--- config.mk ---
export PLATFORM = ihp-sg13g2
export DESIGN_NAME = lane_scroll_ctrl
export DESIGN_NICKNAME = d
export VERILOG_FILES = /design/src/rtl/lane_pkg.sv /design/src/rtl/lane_event_latch.sv /design/src/rtl/lane_scroll_ctrl.sv
export SDC_FILE = /design/constraint.sdc
export NUM_CORES = 1
export LEC_CHECK = 0
export ABC_CLOCK_PERIOD_IN_PS = 2600
export BUFFER_PORTS_ARGS = -buffer_cell sg13g2_buf_2
export CAP_MARGIN = 20
export CORE_MARGIN = 20
export CORE_UTILIZATION = 49
export DETAILED_ROUTE_END_ITERATION = 6
export GPL_TIMING_DRIVEN = 0
export PLACE_DENSITY = 0.81
export SYNTH_ARGS = -nofsm -noshare
export SYNTH_HDL_FRONTEND = slang
export SYNTH_SLANG_ARGS = --single-unit
--- constraint.sdc ---
create_clock -name clk -period 2.6 [get_ports clk]
set_clock_uncertainty 0.1 [all_clocks]
set_input_delay 0.26 -clock clk [delete_from_list [all_inputs] [get_ports clk]]
set_output_delay 0.26 -clock clk [all_outputs]
set_load 0.01 [all_outputs]
--- src/rtl/lane_pkg.sv ---
// Shared types and colour constants for the road-lane stripe controller.
package lane_pkg;

  typedef enum logic [1:0] {
    IDLE  = 2'd0,
    RUN   = 2'd1,
    PAUSE = 2'd2,
    FLASH = 2'd3
  } lane_state_t;

  typedef struct packed {
    logic start;
    logic pause;
    logic speed_up;
    logic speed_dn;
    logic crash;
  } lane_events_t;

  localparam logic [5:0] COLOR_YELLOW = 6'b111100;
  localparam logic [5:0] COLOR_RED    = 6'b110000;
  localparam logic [5:0] COLOR_BLACK  = 6'b000000;

endpackage

--- src/rtl/lane_event_latch.sv ---
// Sticky pending flags for the button pulses; consumed on the frame tick.
module lane_event_latch
  import lane_pkg::*;
(
  input  logic         clk,
  input  logic         rst_n,
  input  logic         tick,
  input  lane_events_t pulse,
  output lane_events_t pending
);

  lane_events_t flags_q;

  // A pulse arriving on the tick itself is seen through the OR path.
  assign pending = flags_q | pulse;

  always_ff @(posedge clk) begin
    if (!rst_n) begin
      flags_q <= '0;
    end else if (tick) begin
      flags_q <= '0;
    end else begin
      flags_q <= pending;
    end
  end

endmodule

--- src/rtl/lane_scroll_ctrl.sv ---
// Frame-synchronous lane stripe animator: run/pause/flash FSM, dash phase
// and speed counters, and a registered stripe pixel colour.
module lane_scroll_ctrl
  import lane_pkg::*;
#(
  parameter int unsigned LANE_BEGIN   = 275,
  parameter int unsigned LANE_WIDTH   = 35,
  parameter int unsigned DASH_PERIOD  = 64,
  parameter int unsigned DASH_LEN     = 32,
  parameter int unsigned MAX_SPEED    = 7,
  parameter int unsigned FLASH_FRAMES = 60,
  parameter int unsigned VIS_ROWS     = 480
) (
  input  logic       clk,
  input  logic       rst_n,
  input  logic [9:0] col,
  input  logic [9:0] row,
  input  logic       valid,
  input  logic       start,
  input  logic       pause,
  input  logic       speed_up,
  input  logic       speed_dn,
  input  logic       crash,
  output logic [5:0] lane_rgb,
  output logic [5:0] phase,
  output logic [2:0] speed,
  output logic [1:0] state
);

  lane_state_t  state_q, state_d;
  logic [5:0]   phase_q, phase_d;
  logic [2:0]   speed_q, speed_d;
  logic [5:0]   flash_q, flash_d;
  logic [5:0]   rgb_q, rgb_d;
  lane_events_t pulse, ev;
  logic         frame_tick;

  assign frame_tick = (row == 10'(VIS_ROWS)) && (col == 10'd0);
  assign pulse      = '{start: start, pause: pause, speed_up: speed_up,
                        speed_dn: speed_dn, crash: crash};

  lane_event_latch u_event_latch (
    .clk     (clk),
    .rst_n   (rst_n),
    .tick    (frame_tick),
    .pulse   (pulse),
    .pending (ev)
  );

  always_comb begin
    state_d = state_q;
    phase_d = phase_q;
    speed_d = speed_q;
    flash_d = flash_q;
    if (frame_tick) begin
      if (ev.speed_up && !ev.speed_dn && speed_q != 3'(MAX_SPEED)) begin
        speed_d = speed_q + 3'd1;
      end else if (ev.speed_dn && !ev.speed_up && speed_q != 3'd0) begin
        speed_d = speed_q - 3'd1;
      end
      if (ev.crash) begin
        state_d = FLASH;
        flash_d = 6'(FLASH_FRAMES - 1);
      end else begin
        unique case (state_q)
          IDLE:  if (ev.start) state_d = RUN;
          RUN:   if (ev.pause) state_d = PAUSE;
          PAUSE: if (ev.start) state_d = RUN;
          FLASH: begin
            if (flash_q == 6'd0) begin
              state_d = IDLE;
              speed_d = 3'd1;
              phase_d = 6'd0;
            end else begin
              flash_d = flash_q - 6'd1;
            end
          end
        endcase
      end
      // Advance only on ticks that land in RUN, using the pre-tick speed.
      if (state_d == RUN) begin
        phase_d = phase_q + {3'b000, speed_q};
      end
    end
  end

  logic [10:0] col_ext;
  logic [10:0] dash_pos;
  logic        hit;

  assign col_ext  = {1'b0, col};
  assign dash_pos = ({1'b0, row} + {5'b00000, phase_q}) & 11'(DASH_PERIOD - 1);
  assign hit      = valid && (col_ext > 11'(LANE_BEGIN))
                    && (col_ext < 11'(LANE_BEGIN + LANE_WIDTH))
                    && (dash_pos < 11'(DASH_LEN));

  always_comb begin
    rgb_d = COLOR_BLACK;
    if (hit) begin
      rgb_d = (state_q == FLASH && flash_q[3]) ? COLOR_RED : COLOR_YELLOW;
    end
  end

  always_ff @(posedge clk) begin
    if (!rst_n) begin
      state_q <= IDLE;
      phase_q <= 6'd0;
      speed_q <= 3'd1;
      flash_q <= 6'd0;
      rgb_q   <= COLOR_BLACK;
    end else begin
      state_q <= state_d;
      phase_q <= phase_d;
      speed_q <= speed_d;
      flash_q <= flash_d;
      rgb_q   <= rgb_d;
    end
  end

  assign lane_rgb = rgb_q;
  assign phase    = phase_q;
  assign speed    = speed_q;
  assign state    = state_q;

endmodule

--- ihp-sg13g2_excerpts/config.mk ---
# From ihp-sg13g2/config.mk (excerpt)
# The design's config.mk overrides what is set with ?=.
export DONT_USE_CELLS += \
sg13g2_lgcp_1 \
sg13g2_sighold \
sg13g2_slgcp_1 \
sg13g2_dfrbp_2
export IO_PLACER_V ?= Metal2
export IO_PLACER_H ?= Metal3
export MIN_ROUTING_LAYER    ?= Metal2
export MAX_ROUTING_LAYER    ?= Metal5
--- ihp-sg13g2_excerpts/tech.lef ---
# From ihp-sg13g2/lef/sg13g2_tech.lef (excerpt)
LAYER Metal2
  TYPE ROUTING ;
  DIRECTION VERTICAL ;
  PITCH 0.48 ;
  WIDTH 0.20 ;
END Metal2
LAYER Metal3
  TYPE ROUTING ;
  DIRECTION HORIZONTAL ;
  PITCH 0.42 ;
  WIDTH 0.20 ;
END Metal3
LAYER Metal4
  TYPE ROUTING ;
  DIRECTION VERTICAL ;
  PITCH 0.48 ;
  WIDTH 0.20 ;
END Metal4
LAYER Metal5
  TYPE ROUTING ;
  DIRECTION HORIZONTAL ;
  PITCH 0.42 ;
  WIDTH 0.20 ;
END Metal5
# From ihp-sg13g2/lef/sg13g2_stdcell.lef (excerpt)
SITE CoreSite
  CLASS CORE ;
  SIZE 0.48 BY 3.78 ;
END CoreSite
--- ihp-sg13g2_excerpts/setRC.tcl ---
# From ihp-sg13g2/setRC.tcl (excerpt)
# Resistance in kohm and capacitance in pF, per um of wire. Final timing uses extracted values instead.
set_layer_rc -layer Metal2 -resistance 2.53519E-03 -capacitance 1.69121E-04
set_layer_rc -layer Metal3 -resistance 1.54329E-03 -capacitance 1.82832E-04
set_layer_rc -layer Metal4 -resistance 6.31424E-04 -capacitance 1.66454E-04
set_layer_rc -layer Metal5 -resistance 6.84051E-04 -capacitance 8.57431E-05
set_wire_rc -signal -resistance 2.07259E-03 -capacitance 1.73072E-04
set_wire_rc -clock -resistance 2.48603E-03 -capacitance 1.44812E-04
--- ihp-sg13g2_excerpts/cells.lib ---
/* An excerpt, not the whole library; the values are those that the flow read. It holds, for a
   selection of cell families, the type with the most instances after synthesis of the first run. It
   also covers part of the worst setup path after synthesis of the first run. Some of that path's
   arcs have their delay table, with only the index points near the path's slews and loads. Of an
   arc's conditions, only those that set its delay on the path are kept. Further tables are
   examples, with their first few index points only. Other cells, attributes and tables are omitted.
   */
/* ihp-sg13g2/lib/sg13g2_stdcell_typ_1p20V_25C.lib */
library (sg13g2_stdcell_typ_1p20V_25C) {
  delay_model : table_lookup;
  capacitive_load_unit (1,pf);
  leakage_power_unit : "1pW";
  time_unit : "1ns";
  voltage_unit : "1V";
  nom_temperature : 25;
  nom_voltage : 1.2;
  operating_conditions (sg13g2_stdcell_typ_1p20V_25C) {
    process : 1;
    temperature : 25;
    voltage : 1.2;
  }
  power_lut_template (POWER_7x7ds1) {
    variable_1 : input_transition_time;
    variable_2 : total_output_net_capacitance;
  }
  lu_table_template (TIMING_DELAY_7x7ds1) {
    variable_1 : input_net_transition;
    variable_2 : total_output_net_capacitance;
  }
  power_lut_template (passive_POWER_7x1ds1) {
    variable_1 : input_transition_time;
  }
  cell (sg13g2_a21oi_1) {
    area : 9.072;
    cell_leakage_power : 114.477;
    pin (Y) {
      direction : "output";
      function : "!((A1*A2)+B1)";
    }
    pin (A1) {
      direction : "input";
      capacitance : 0.00301392;
    }
    pin (A2) {
      direction : "input";
      capacitance : 0.00304949;
    }
    pin (B1) {
      direction : "input";
      capacitance : 0.00287829;
    }
  }
  cell (sg13g2_a221oi_1) {
    area : 14.5152;
    pin (Y) {
      direction : "output";
      function : "!((A1*A2)+(B1*B2)+C1)";
      timing () {
        related_pin : "B1";
        timing_sense : negative_unate;
        timing_type : combinational;
        when : "(A1 * !A2 * B2 * !C1)";
        cell_rise (TIMING_DELAY_7x7ds1) {
          index_1 ("0.0186, 0.0966");
          index_2 ("0.001, 0.0234, 0.039");
          values ( \
            "0.0954356, 0.296232, 0.433787", \
            "0.122105, 0.32595, 0.464102" \
          );
        }
      }
    }
    pin (A1) {
      direction : "input";
      capacitance : 0.00296655;
    }
    pin (A2) {
      direction : "input";
      capacitance : 0.00300247;
    }
    pin (B1) {
      direction : "input";
      capacitance : 0.00292453;
    }
    pin (B2) {
      direction : "input";
      capacitance : 0.00302059;
    }
    pin (C1) {
      direction : "input";
      capacitance : 0.0028559;
    }
  }
  cell (sg13g2_dfrbpq_1) {
    area : 48.9888;
    cell_leakage_power : 510.516;
    pin (Q) {
      direction : "output";
      function : "IQ";
    }
    pin (CLK) {
      direction : "input";
      capacitance : 0.00276968;
      internal_power () {
        rise_power (passive_POWER_7x1ds1) {
          index_1 ("0.0186, 0.0966");
          values ( \
            "0.0110468, 0.0106605" \
          );
        }
      }
    }
    pin (D) {
      direction : "input";
      capacitance : 0.00141962;
    }
    pin (RESET_B) {
      direction : "input";
      capacitance : 0.00508666;
    }
    ff (IQ,IQN) {
      clear : "RESET_B'";
      clocked_on : "CLK";
      next_state : "D";
    }
  }
  cell (sg13g2_nand2_1) {
    area : 7.2576;
    cell_leakage_power : 81.2456;
    pin (Y) {
      direction : "output";
      function : "!(A*B)";
    }
    pin (A) {
      direction : "input";
      capacitance : 0.00288593;
    }
    pin (B) {
      direction : "input";
      capacitance : 0.00297812;
    }
  }
  cell (sg13g2_nand4_1) {
    area : 10.8864;
    pin (Y) {
      direction : "output";
      function : "!(A*B*C*D)";
      timing () {
        related_pin : "C";
        timing_sense : negative_unate;
        timing_type : combinational;
        cell_fall (TIMING_DELAY_7x7ds1) {
          index_1 ("0.0966, 0.174, 0.3294");
          index_2 ("0.001, 0.0234");
          values ( \
            "0.10484, 0.287102", \
            "0.122763, 0.31317", \
            "0.149237, 0.359991" \
          );
        }
      }
    }
    pin (A) {
      direction : "input";
      capacitance : 0.00287103;
    }
    pin (B) {
      direction : "input";
      capacitance : 0.00301034;
    }
    pin (C) {
      direction : "input";
      capacitance : 0.00302907;
    }
    pin (D) {
      direction : "input";
      capacitance : 0.00299934;
    }
  }
  cell (sg13g2_nor2_1) {
    area : 7.2576;
    cell_leakage_power : 82.9235;
    pin (Y) {
      direction : "output";
      function : "!(A+B)";
    }
    pin (A) {
      direction : "input";
      capacitance : 0.00304068;
    }
    pin (B) {
      direction : "input";
      capacitance : 0.00291906;
    }
  }
  cell (sg13g2_nor2_2) {
    area : 10.8864;
    pin (Y) {
      direction : "output";
      function : "!(A+B)";
      timing () {
        related_pin : "A";
        timing_sense : negative_unate;
        timing_type : combinational;
        cell_rise (TIMING_DELAY_7x7ds1) {
          index_1 ("0.0966, 0.174, 0.3294");
          index_2 ("0.001, 0.0234, 0.039, 0.0648");
          values ( \
            "0.0627281, 0.136898, 0.183051, 0.258155", \
            "0.0745904, 0.16073, 0.209575, 0.286174", \
            "0.0886413, 0.198483, 0.254663, 0.338018" \
          );
        }
      }
    }
    pin (A) {
      direction : "input";
      capacitance : 0.00580332;
    }
    pin (B) {
      direction : "input";
      capacitance : 0.00560432;
    }
  }
  cell (sg13g2_nor4_2) {
    area : 21.7728;
    pin (Y) {
      direction : "output";
      function : "!(A+B+C+D)";
      timing () {
        related_pin : "A";
        timing_sense : negative_unate;
        timing_type : combinational;
        cell_rise (TIMING_DELAY_7x7ds1) {
          index_1 ("0.0186, 0.0966");
          index_2 ("0.001, 0.0468");
          values ( \
            "0.111204, 0.386114", \
            "0.13666, 0.41212" \
          );
        }
      }
    }
    pin (A) {
      direction : "input";
      capacitance : 0.00575888;
    }
    pin (B) {
      direction : "input";
      capacitance : 0.00571716;
    }
    pin (C) {
      direction : "input";
      capacitance : 0.00567206;
    }
    pin (D) {
      direction : "input";
      capacitance : 0.00553397;
    }
  }
  cell (sg13g2_o21ai_1) {
    area : 9.072;
    cell_leakage_power : 126.64;
    pin (Y) {
      direction : "output";
      function : "!((A1+A2)*B1)";
      internal_power () {
        related_pin : "B1";
        rise_power (POWER_7x7ds1) {
          index_1 ("0.0186, 0.0966, 0.174");
          index_2 ("0.001, 0.0234");
          values ( \
            "0.00172614, 0.00224959", \
            "0.00156982, 0.00200902", \
            "0.00172095, 0.00186158" \
          );
        }
      }
    }
    pin (A1) {
      direction : "input";
      capacitance : 0.00337155;
    }
    pin (A2) {
      direction : "input";
      capacitance : 0.0033406;
    }
    pin (B1) {
      direction : "input";
      capacitance : 0.00320963;
    }
  }
}
* Use of the excerpt's cells after synthesis of the first run
** Instances and area
- nor2_1 :: count 26, total area 188.7 um^2
- dfrbpq_1 :: count 24, total area 1175.7 um^2
- o21ai_1 :: count 23, total area 208.7 um^2
- nand2_1 :: count 23, total area 166.9 um^2
- a21oi_1 :: count 13, total area 117.9 um^2
- a221oi_1 :: count 8, total area 116.1 um^2
- nand4_1 :: count 7, total area 76.2 um^2
- nor4_2 :: count 1, total area 21.8 um^2
- nor2_2 :: count 1, total area 10.9 um^2
- types not in the excerpt (23) :: count 99, total area 983.1 um^2
- total :: count 225, total area 3066.1 um^2

* Slew, load and delay along the worst setup path after synthesis of the first run
OpenSTA, ideal clock, no wires.
** Launch
- Path type :: input-to-reg
- Arrival at the input port :: 0.2600 ns
** Arcs
- nor4_2 :: timing arc A to Y, edge in and out fall to rise, input slew 0.0000 ns, fanout 2, load 0.0057 pF, cell delay 0.1332 ns
- nand4_1 :: timing arc C to Y, edge in and out rise to fall, input slew 0.1093 ns, fanout 4, load 0.0145 pF, cell delay 0.2185 ns
- nor2_2 :: timing arc A to Y, edge in and out fall to rise, input slew 0.2025 ns, fanout 9, load 0.0309 pF, cell delay 0.1919 ns
- nand4_1 :: timing arc C to Y, edge in and out rise to fall, input slew 0.1595 ns, fanout 1, load 0.0029 pF, cell delay 0.1357 ns
- a221oi_1 :: timing arc B1 to Y, edge in and out fall to rise, input slew 0.0870 ns, fanout 1, load 0.0014 pF, cell delay 0.1226 ns
** At the end point
- Data arrival time :: 1.0618 ns
- Data required time :: 2.3619 ns
- Slack :: 1.3000 ns

==> run metrics, run 1 <==
outcome finished, final reports clean; reg2reg end flash_q[3]; CP startpoint kind primary input; fin. max-slew vios 0; Slew HR 86.8%; Clock Tree Buf Depth 2; Crit Path Class primary input to flip-flop; vias in the first global route 1736; Horiz. Die Dim 119 µm; Tcrit/Tclk final 65.4%; worst vdd ir 0.00222 V; Via Count 1849; count of final setup violators 0; Core ar. 5950 µm²; synth top area cells dfrbpq_1 (38%), o21ai_1 (6.8%), nor2_1 (6.2%); crit-path cells buf_2 -> nor3_1 -> nand4_1 -> nor2_2 -> buf_1 -> buf_8 -> buf_1 -> nand4_1 -> o21ai_1; dpl ws 0.697 ns; sequential area share after synthesis 38.3%; Lkg Pwr 149 nW; Routability Congestion 0.541; post-layout minimum cycle time 1.70 ns; Die ar. 14200 µm²; PnR worst setup slack 0.899 ns; Congestion Overflow GR 0; clock root buffer buf_4; Yosys reg bits 24; Syn. warnings 1; drt via density 6.02; post-CTS sizing 0; PwrDens 188 nW/µm²; Synth-to-Final Area Change 23.1%; DIE HEIGHT 119 µm; Initial DRC Count 111; total CTS buffers 5; Port Buf Inserts 42; CTS tree built; ant diodes 0; FILL cells 339; CP Data Required Time 2.57 ns; Unique masters post-synth 32; max-fanout violation count 0; GRT Total Usage 6.57%; Setup crit end kind flip-flop; r2r worst-path depth 5; Hold WC Path Type primary input to flip-flop; WL per Instance 22.0 µm; post-route DRC violation count 0; worst skew pair latency 0.19 ns; Final HPWL DP 5.49 mm; Syn Inst Count 225; Critical Path Stages 9; maxcap violations 0; I/O Pins 45; Clock Sinks 24; endpoints failing hold 0; synthesized cell area 3070 µm²; Yosys top cell area share 38.3%; CP startpoint col[6]; global-route wire length before repair 10.6 mm; R2R Setup Slk 1.12 ns; final WL 6.76 mm; Pre-antenna DRT Iters 4; Setup crit end phase[0]; share of cells above drive strength 1 17.9%; area leader, netlist dfrbpq_1; fin nets 337; multi-input combinational cell area 1720 µm²; CP max-delay cell nand4_1; Buffers & Inverters on Critical Path 4; RSZ-0062 raised after global routing false; Worst-Margin Slew 0.330 ns; total power 0.000708 W; # Taps 0; final hold slack 0.173 ns; initial antenna violation count 0; CP peak stage delay 0.29 ns; Avg Cell Area, Syn 13.6 µm²; R2R Path Start flash_q[0]; cts hold-fix bufs 0; Arrival @ worst endpoint 1.67 ns; row count 20; delay-heaviest family, CP simple AND/OR/NAND/NOR gates; Fin Setup TNS 0 ns; Clock transition at path regs 0.05 ns; Starting Density 51.5%; highest clock rate 588 MHz; H-Tree Depth 2; maximum fanout along the worst path 8; Setup Fix Bufs, Post-CTS 0; flip-flop and latch area 1180 µm²; largest net degree at the start of global routing 9; DRT antenna net count 0
## metal layers
| layer | track usage [%] | wire length [µm] |
|---|---|---|
| Metal2 | 16.2 | 3220 |
| Metal3 | 10.8 | 3250 |
| Metal5 | 0 | 0 |
| Metal4 | 0 | 286 |
## synthesized netlist by cell type
cell / instances
nor2_1: 26
dfrbpq_1: 24
nand2_1: 23
o21ai_1: 23
nor3_1: 20
a21oi_1: 13
buf_1: 13
a221oi_1: 8
a22oi_1: 7
inv_1: 7
nand4_1: 7
and2_1: 6
nand3_1: 6
nor4_1: 6
or2_1: 6
and3_1: 5
or3_1: 4
and4_1: 3
a21o_1: 2
nand2b_1: 2
or4_2: 2
xor2_1: 2
and4_2: 1
buf_8: 1
nand2_2: 1
nand3b_1: 1
nor2_2: 1
nor2b_1: 1
nor4_2: 1
or3_2: 1
tiehi: 1
tielo: 1
## cell usage in the layout, fill, tap and decap left out, drive strengths merged, types with 2 or more instances in the layout
cell | synthesis | routed
buf | 14 | 72
nor2 | 27 | 27
dfrbpq | 24 | 24
tiehi | 1 | 24
nand2 | 24 | 24
o21ai | 23 | 23
nor3 | 20 | 20
a21oi | 13 | 13
a221oi | 8 | 8
a22oi | 7 | 7
inv | 7 | 7
nand4 | 7 | 7
nor4 | 7 | 7
or2 | 6 | 6
and2 | 6 | 6
nand3 | 6 | 6
and3 | 5 | 5
or3 | 5 | 5
and4 | 4 | 4
xor2 | 2 | 2
a21o | 2 | 2
or4 | 2 | 2
nand2b | 2 | 2
tielo | 1 | 2
## state kept, by name, indices dropped and copies added, names as in the netlist
| register | cells |
|---|---|
| flash_q | 6 |
| lane_rgb | 2 |
| phase | 6 |
| speed | 3 |
| state | 2 |
| u_event_latch.flags_q | 5 |
## report_power, final
| group | switching (W) | internal, W |
|---|---|---|
| registers | 0.00000139 | 0.000501 |
| clock network | 0.0000756 | 0.0000709 |
| logic | 0.0000360 | 0.0000231 |
| total | 0.000113 | 0.000595 |
## worst min-delay path, delay by kind of cell
kind | cells | cell delay, ns
buffers and inverters | 1 | 0.06
and+or+nand+nor | 2 | 0.09
## worst min path at each step
stage / from / endpoint / slack (ns) / cells after the start
6_report: speed_up / u_event_latch.flags_q[2] / 0.17 / 3
5_1_grt: speed_up / u_event_latch.flags_q[2] / 0.20 / 3
4_1_cts: speed_up / u_event_latch.flags_q[2] / 0.17 / 3
3_5_place_dp: flash_q[5] / flash_q[5] / 0.19 / 2
3_3_place_gp: flash_q[5] / flash_q[5] / 0.19 / 2
2_1_floorplan: flash_q[5] / flash_q[5] / 0.17 / 2
## cells by family after synthesis
kind of cell,share of synthesized area [%]
AND/OR/NAND/NOR,37.4
XOR/XNOR,0.947
flip-flops,38.3
other,0.473
buffers and inverters,5.09
AO/OA/AOI/OAI,17.7
## area by class of cell
class / instances / share of cell area [%]
multi-input combinational: 178 / 45.6
timing repair buffer: 53 / 12.2
inverter: 7 / 1.01
tie: 26 / 5.00
clock buffer: 5 / 1.92
sequential: 24 / 31.2
buffer: 14 / 3.13
## through the flow
stage	area, µm²	std cells	utilization, %
floorplan	3240	249	-
global placement	3620	291	60.9
detailed placement	3700	302	62.2
CTS	3770	307	63.4
global route	3770	307	63.4
finish	3770	307	63.4
(Power assumes the default switching activity.)
==> run 2: changes to the inputs <==
- ABC_CLOCK_PERIOD_IN_PS: 2600 -> 1600
- clock period: 2.6 -> 1.6 ns (I/O delays scaled with it)
==> run 2 against run 1 <==
Net effect:
- critical path depth fell by 4
- count of clock-buffer cells in the layout is the same
- global-route usage did not move
- flip-flop and latch count unchanged
- die area is the same
- clock power increased by 63%
- sequential share of layout area decreased by 0.075 points
- hold slack lost 0.10 ns
- largest cell class unchanged
- largest power group unchanged
==> run metrics, run 2 (same netlist as run 1, synthesis figures left out) <==
I/O Pins 45 (unchanged); DRT antenna net count 0 (unchanged); vias in the first global route 1739 (+0.17%); Core ar. 5950 µm² (unchanged); Tcrit/Tclk final 92.2%; HP Start speed_up; Setup crit end kind flip-flop; delay-heaviest family, CP simple AND/OR/NAND/NOR gates; outcome finished, final reports clean; Final HPWL DP 5.49 mm (unchanged); CTS tree built; endpoints failing hold 0 (unchanged); RSZ-0062 raised after global routing false; Clock Tree Buf Depth 2 (unchanged); post-route DRC violation count 0 (unchanged); hold endpoint u_event_latch.flags_q[2]; worst vdd ir 0.00361 V (+62%); initial antenna violation count 0 (unchanged); post-layout minimum cycle time 1.48 ns; Worst-Margin Slew 0.322 ns (-0.00789 ns); post-route non-filler standard cell count 308 (+0.33%); R2R Setup Slk 0.12 ns (-1.00 ns); CP max-delay cell or4_2; Routability Congestion 0.541 (unchanged); maxcap violations 0 (unchanged); Arrival @ worst endpoint 1.43 ns (-0.24 ns); CP Data Required Time 1.55 ns (-1.02 ns); count of final setup violators 0 (unchanged); Port Buf Inserts 42 (unchanged); WL per Instance 21.9 µm (-0.44%); PwrDens 304 nW/µm² (+62%); Hold WC Path Type primary input to flip-flop; Pre-antenna DRT Iters 4 (unchanged); DIE HEIGHT 119 µm (unchanged); total power 0.00115 W (+63%); H-Tree Depth 2 (unchanged); Congestion Overflow GR 0 (unchanged); Cells after DPL 302 (unchanged); most common cell after layout, fill and taps aside buf_2; largest net degree at the start of global routing 9 (unchanged); reg2reg end flash_q[3]; highest clock rate 678 MHz; total CTS buffers 5 (unchanged); CP startpoint kind flip-flop; worst skew pair latency 0.19 ns (about the same); most frequent cells in the layout buf_2 (43), nor2_1 (26), buf_1 (24), dfrbpq_1 (24), tiehi (24); max-fanout violation count 0 (unchanged); maximum fanout along the worst path 8 (unchanged); PnR worst setup slack 0.124 ns (-0.775 ns); hold path depth 3 (unchanged); fin. max-slew vios 0 (unchanged); Crit Path Class flip-flop to flip-flop; Die ar. 14200 µm² (unchanged); # Taps 0 (unchanged); r2r worst-path depth 5 (unchanged); cts hold-fix bufs 0 (unchanged); share of cells above drive strength 1 18.2% (+0.27 points); Synth-to-Final Area Change 23.4%; GRT Total Usage 6.57% (unchanged); Slew HR 87.1% (+0.31 points); R2R Path Start flash_q[0]; Starting Density 51.5% (unchanged); Horiz. Die Dim 119 µm (unchanged); fin nets 338 (+0.30%); ant diodes 0 (unchanged); global-route wire length before repair 10.6 mm (unchanged); final hold slack 0.0728 ns (-0.100 ns); final WL 6.75 mm (-0.12%); Lkg Pwr 148 nW (-0.40%); crit-path cells or4_2 -> o21ai_1 -> nand2_2 -> and2_1 -> a221oi_1; Fin Setup TNS 0 ns (unchanged); drt via density 6.01 (-0.27%); dpl ws -0.203 ns (-0.900 ns); Via Count 1850 (+0.054%); Buffers & Inverters on Critical Path 0 (-4); CP peak stage delay 0.30 ns (about the same); Clock transition at path regs 0.05 ns (about the same); FILL cells 338 (-0.29%); row count 20 (unchanged); clock root buffer buf_4; Clock Sinks 24 (unchanged); Initial DRC Count 118 (+6.3%)
run 2: cell types whose count changed in the layout (fill, tap and decap cells not counted):
cell,change
buf_2,+1
run 2: layer usage:
layer,global-route usage (%),wire length [µm],vias to the layer above
Metal2,16.2,3280,812
Metal5,0,0,-
Metal4,0,268,0
Metal3,10.8,3210,63
Metal1,-,-,975
run 2: final cells by class:
cell class                      instances  area (µm²)  area share (%)
Multi-Input combinational cell        178        1720            45.5
Sequential cell                        24        1180            31.1
Timing Repair Buffer                   54         470            12.4
Tie cell                               26         189            4.99
Buffer                                 14         118            3.12
Clock buffer                            5        72.6            1.92
Inverter                                7        38.1            1.01
run 2: worst register-to-register path, stage delays in order, from the launching register on:
cell and delay [ns]:
dfrbpq_1 0.24, or4_2 0.30, o21ai_1 0.26, nand2_2 0.20
and2_1 0.12, a221oi_1 0.13
run 2: worst max path at each step:
stage	start	to	cells after the start
floorplan	flash_q[0]	flash_q[3]	5
global placement	col[5]	speed[2]	6
detailed placement	col[5]	phase[0]	9
CTS	col[5]	phase[0]	9
global route	flash_q[0]	flash_q[3]	5
finish	flash_q[0]	flash_q[3]	5
run 2: stage by stage:
stage | instance area (µm²) | utilization [%]
CTS | 3780 | 63.5
finish | 3780 | 63.6
floorplan | 3240 | -
global placement | 3620 | 60.9
global route | 3780 | 63.6
detailed placement | 3700 | 62.2
run 2: where the power goes:
part / internal, W / switching, W
clock: 0.000115 / 0.000124
sequential: 0.000813 / 0.00000226
combinational: 0.0000376 / 0.0000589
total: 0.000966 / 0.000185
run 2: repair_timing:
item	in CTS	in global routing
pin swaps	1	0
endpoints found under the hold margin	0	0
setup endpoints to repair	5	4
setup buffers	1	0
resized for setup	0	1
==> run 3: changes to the inputs <==
- ABC_AREA: not set -> 1
- CORE_MARGIN: 20 -> 24
- PLACE_DENSITY: 0.81 -> 0.82
==> run 3 against run 2 <==
Net effect:
- die area up 8.8%
- critical endpoint is now phase[0]
- highest routed layer unchanged
- critical path depth is 3 higher
- power fell by 0.93%
- combinational power shrank 11%
- fmax increased by 8.2%
- sequential power is essentially flat
==> run metrics, run 3 <==
most common cell after layout, fill and taps aside nand2_1; PnR worst setup slack 0.236 ns (+0.112 ns); PwrDens 327 nW/µm² (+7.6%); Metal3 wire len 2.77 mm (-14%); fin. max-slew vios 0 (unchanged); highest clock rate 733 MHz (+8.2%); Port Buf Inserts 42 (unchanged); ant diodes 0 (unchanged); maxcap violations 0 (unchanged); Cells after DPL 296 (-2.0%); worst skew pair latency 0.19 ns (about the same); drt via density 5.07 (-16%); Core ar. 5450 µm² (-8.5%); Hold WC Path Type primary input to flip-flop; synthesized cell area 2850 µm² (-7.1%); main flop type after synthesis dfrbpq_1; Post-synth top cells nand2_1 (44), nor2_1 (36), inv_1 (32); I/O Pins 45 (unchanged); row count 19 (-5.0%); total power 0.00114 W (-0.93%); cell with the most instances after synthesis nand2_1; Via Count 1526 (-18%); Yosys reg bits 24 (unchanged); cts hold-fix bufs 0 (unchanged); area leader, netlist dfrbpq_1; Yosys top cell area share 41.3% (+2.9 points); post-route DRC violation count 0 (unchanged); DR WL Metal4 72 µm (-73%); Fin Setup TNS 0 ns (unchanged); synth top area cells dfrbpq_1 (41%), nand2_1 (11%), nor2_1 (9.2%); Pre-antenna DRT Iters 4 (unchanged); Arrival @ worst endpoint 1.34 ns (-0.09 ns); DRT antenna net count 0 (unchanged); Clock Sinks 24 (unchanged); Unique masters post-synth 26 (-19%); sequential area share after synthesis 41.3% (+2.9 points); Clock Tree Buf Depth 2 (unchanged); post-route non-filler standard cell count 301 (-2.3%); endpoints failing hold 0 (unchanged); Tcrit/Tclk final 85.2% (-7.0 points); total CTS buffers 5 (unchanged); CP Data Required Time 1.57 ns (+0.02 ns); Avg Cell Area, Syn 12.4 µm² (-8.7%); max-fanout violation count 0 (unchanged); fin nets 331 (-2.1%); Syn Inst Count 229 (+1.8%); Starting Density 52.3% (+0.77 points); CTS tree built; Slew HR 91.1% (+4.0 points); worst vdd ir 0.00310 V (-14%); Worst-Margin Slew 0.223 ns (-0.0995 ns); Lkg Pwr 132 nW (-11%); GRT Total Usage 5.16% (-1.4 points); clock root buffer buf_4; H-Tree Depth 2 (unchanged); RSZ-0062 raised after global routing false; final hold slack 0.0946 ns (+0.0218 ns); maximum fanout along the worst path 6 (-2); dpl ws 0.208 ns (+0.411 ns); CP startpoint kind flip-flop; post-layout minimum cycle time 1.36 ns (-0.112 ns); Setup crit end kind flip-flop; Die ar. 15400 µm² (+8.8%); Setup Fix Bufs, Post-CTS 0 (-1); Routability Congestion 0.559 (+3.5%); Syn. warnings 1 (unchanged); initial antenna violation count 0 (unchanged); share of cells above drive strength 1 18.6% (+0.42 points); DIE HEIGHT 124 µm (+4.3%); final WL 5.68 mm (-16%); Synth-to-Final Area Change 22.3%; WL per Instance 18.9 µm (-14%); Final HPWL DP 4.88 mm (-11%); FILL cells 323 (-4.4%); post-CTS sizing 0 (unchanged); outcome finished, final reports clean; wl on Metal2 2.84 mm (-13%); Initial DRC Count 55 (-53%); # Taps 0 (unchanged); Clock transition at path regs 0.05 ns (about the same); Horiz. Die Dim 124 µm (+4.3%); global-route wire length before repair 9.15 mm (-14%); largest net degree at the start of global routing 9 (unchanged); count of final setup violators 0 (unchanged); Congestion Overflow GR 0 (unchanged); vias in the first global route 1569 (-9.8%); Crit Path Class flip-flop to flip-flop; most frequent cells in the layout nand2_1 (44), buf_2 (43), nor2_1 (36)
[run 3: cell count changes in the layout (fill, tap and decap cells not counted), moves of 9 or more]
cell,before,now
nor3_1,20,6
nand2_1,23,44
buf_1,24,5
o21ai_1,23,13
nand3_1,6,15
nor2_1,26,36
inv_1,7,32
[run 3: logic make-up after synthesis]
group           share of synthesized area [%]
compound gates                           9.93
other cells                             0.510
xor+xnor                                 2.04
flops                                    41.3
simple gates                             38.8
buf+inv                                  7.45
[run 3: power breakdown]
| part | switching (W) | internal [W] |
|---|---|---|
| Clock | 0.000125 | 0.000115 |
| Combinational | 0.0000497 | 0.0000358 |
| Sequential | 0.00000158 | 0.000813 |
| Total | 0.000176 | 0.000964 |
[run 3: worst paths after layout]
| check | start | end | slack (ns) | cells past startpoint |
|---|---|---|---|---|
| worst max-delay path | flash_q[0] | phase[0] | 0.24 | 8 |
| worst min-delay path | start | u_event_latch.flags_q[4] | 0.09 | 3 |
| worst max register to register | flash_q[0] | phase[0] | 0.24 | 8 |
| worst min register to register | flash_q[3] | lane_rgb[3] | 0.18 | 1 |
[run 3: layout make-up]
cell class,count,area (µm²),area share (%)
Tie cell,26,189,5.42
Buffer,5,38.1,1.09
Clock buffer,5,72.6,2.08
Timing Repair Buffer,43,388,11.1
Inverter,32,174,5.00
Sequential cell,24,1180,33.7
Multi-Input combinational cell,166,1450,41.5
[run 3: through the flow]
stage	area (µm²)	utilization [%]
floorplan	3020	-
global placement	3400	62.5
detailed placement	3410	62.6
CTS	3480	64.0
global route	3480	64.0
finish	3480	64.0
[run 3: layer usage]
layer | GRT usage, % | part of all wire (%) | up-vias
Metal1 | - | - | 866
Metal2 | 12.0 | 50 | 645
Metal3 | 8.99 | 49 | 15
Metal4 | 0 | 1.3 | 0
Metal5 | 0 | 0 | -
[run 3: critical path, stage by stage, from the launching register on]
cell and delay (ns):
dfrbpq_1 0.21, nor3_2 0.15, nand4_1 0.18, nand2_2 0.08, nand3_1 0.12, nor2b_2 0.15
nand3_1 0.10, nor2b_1 0.09, nor2_1 0.07
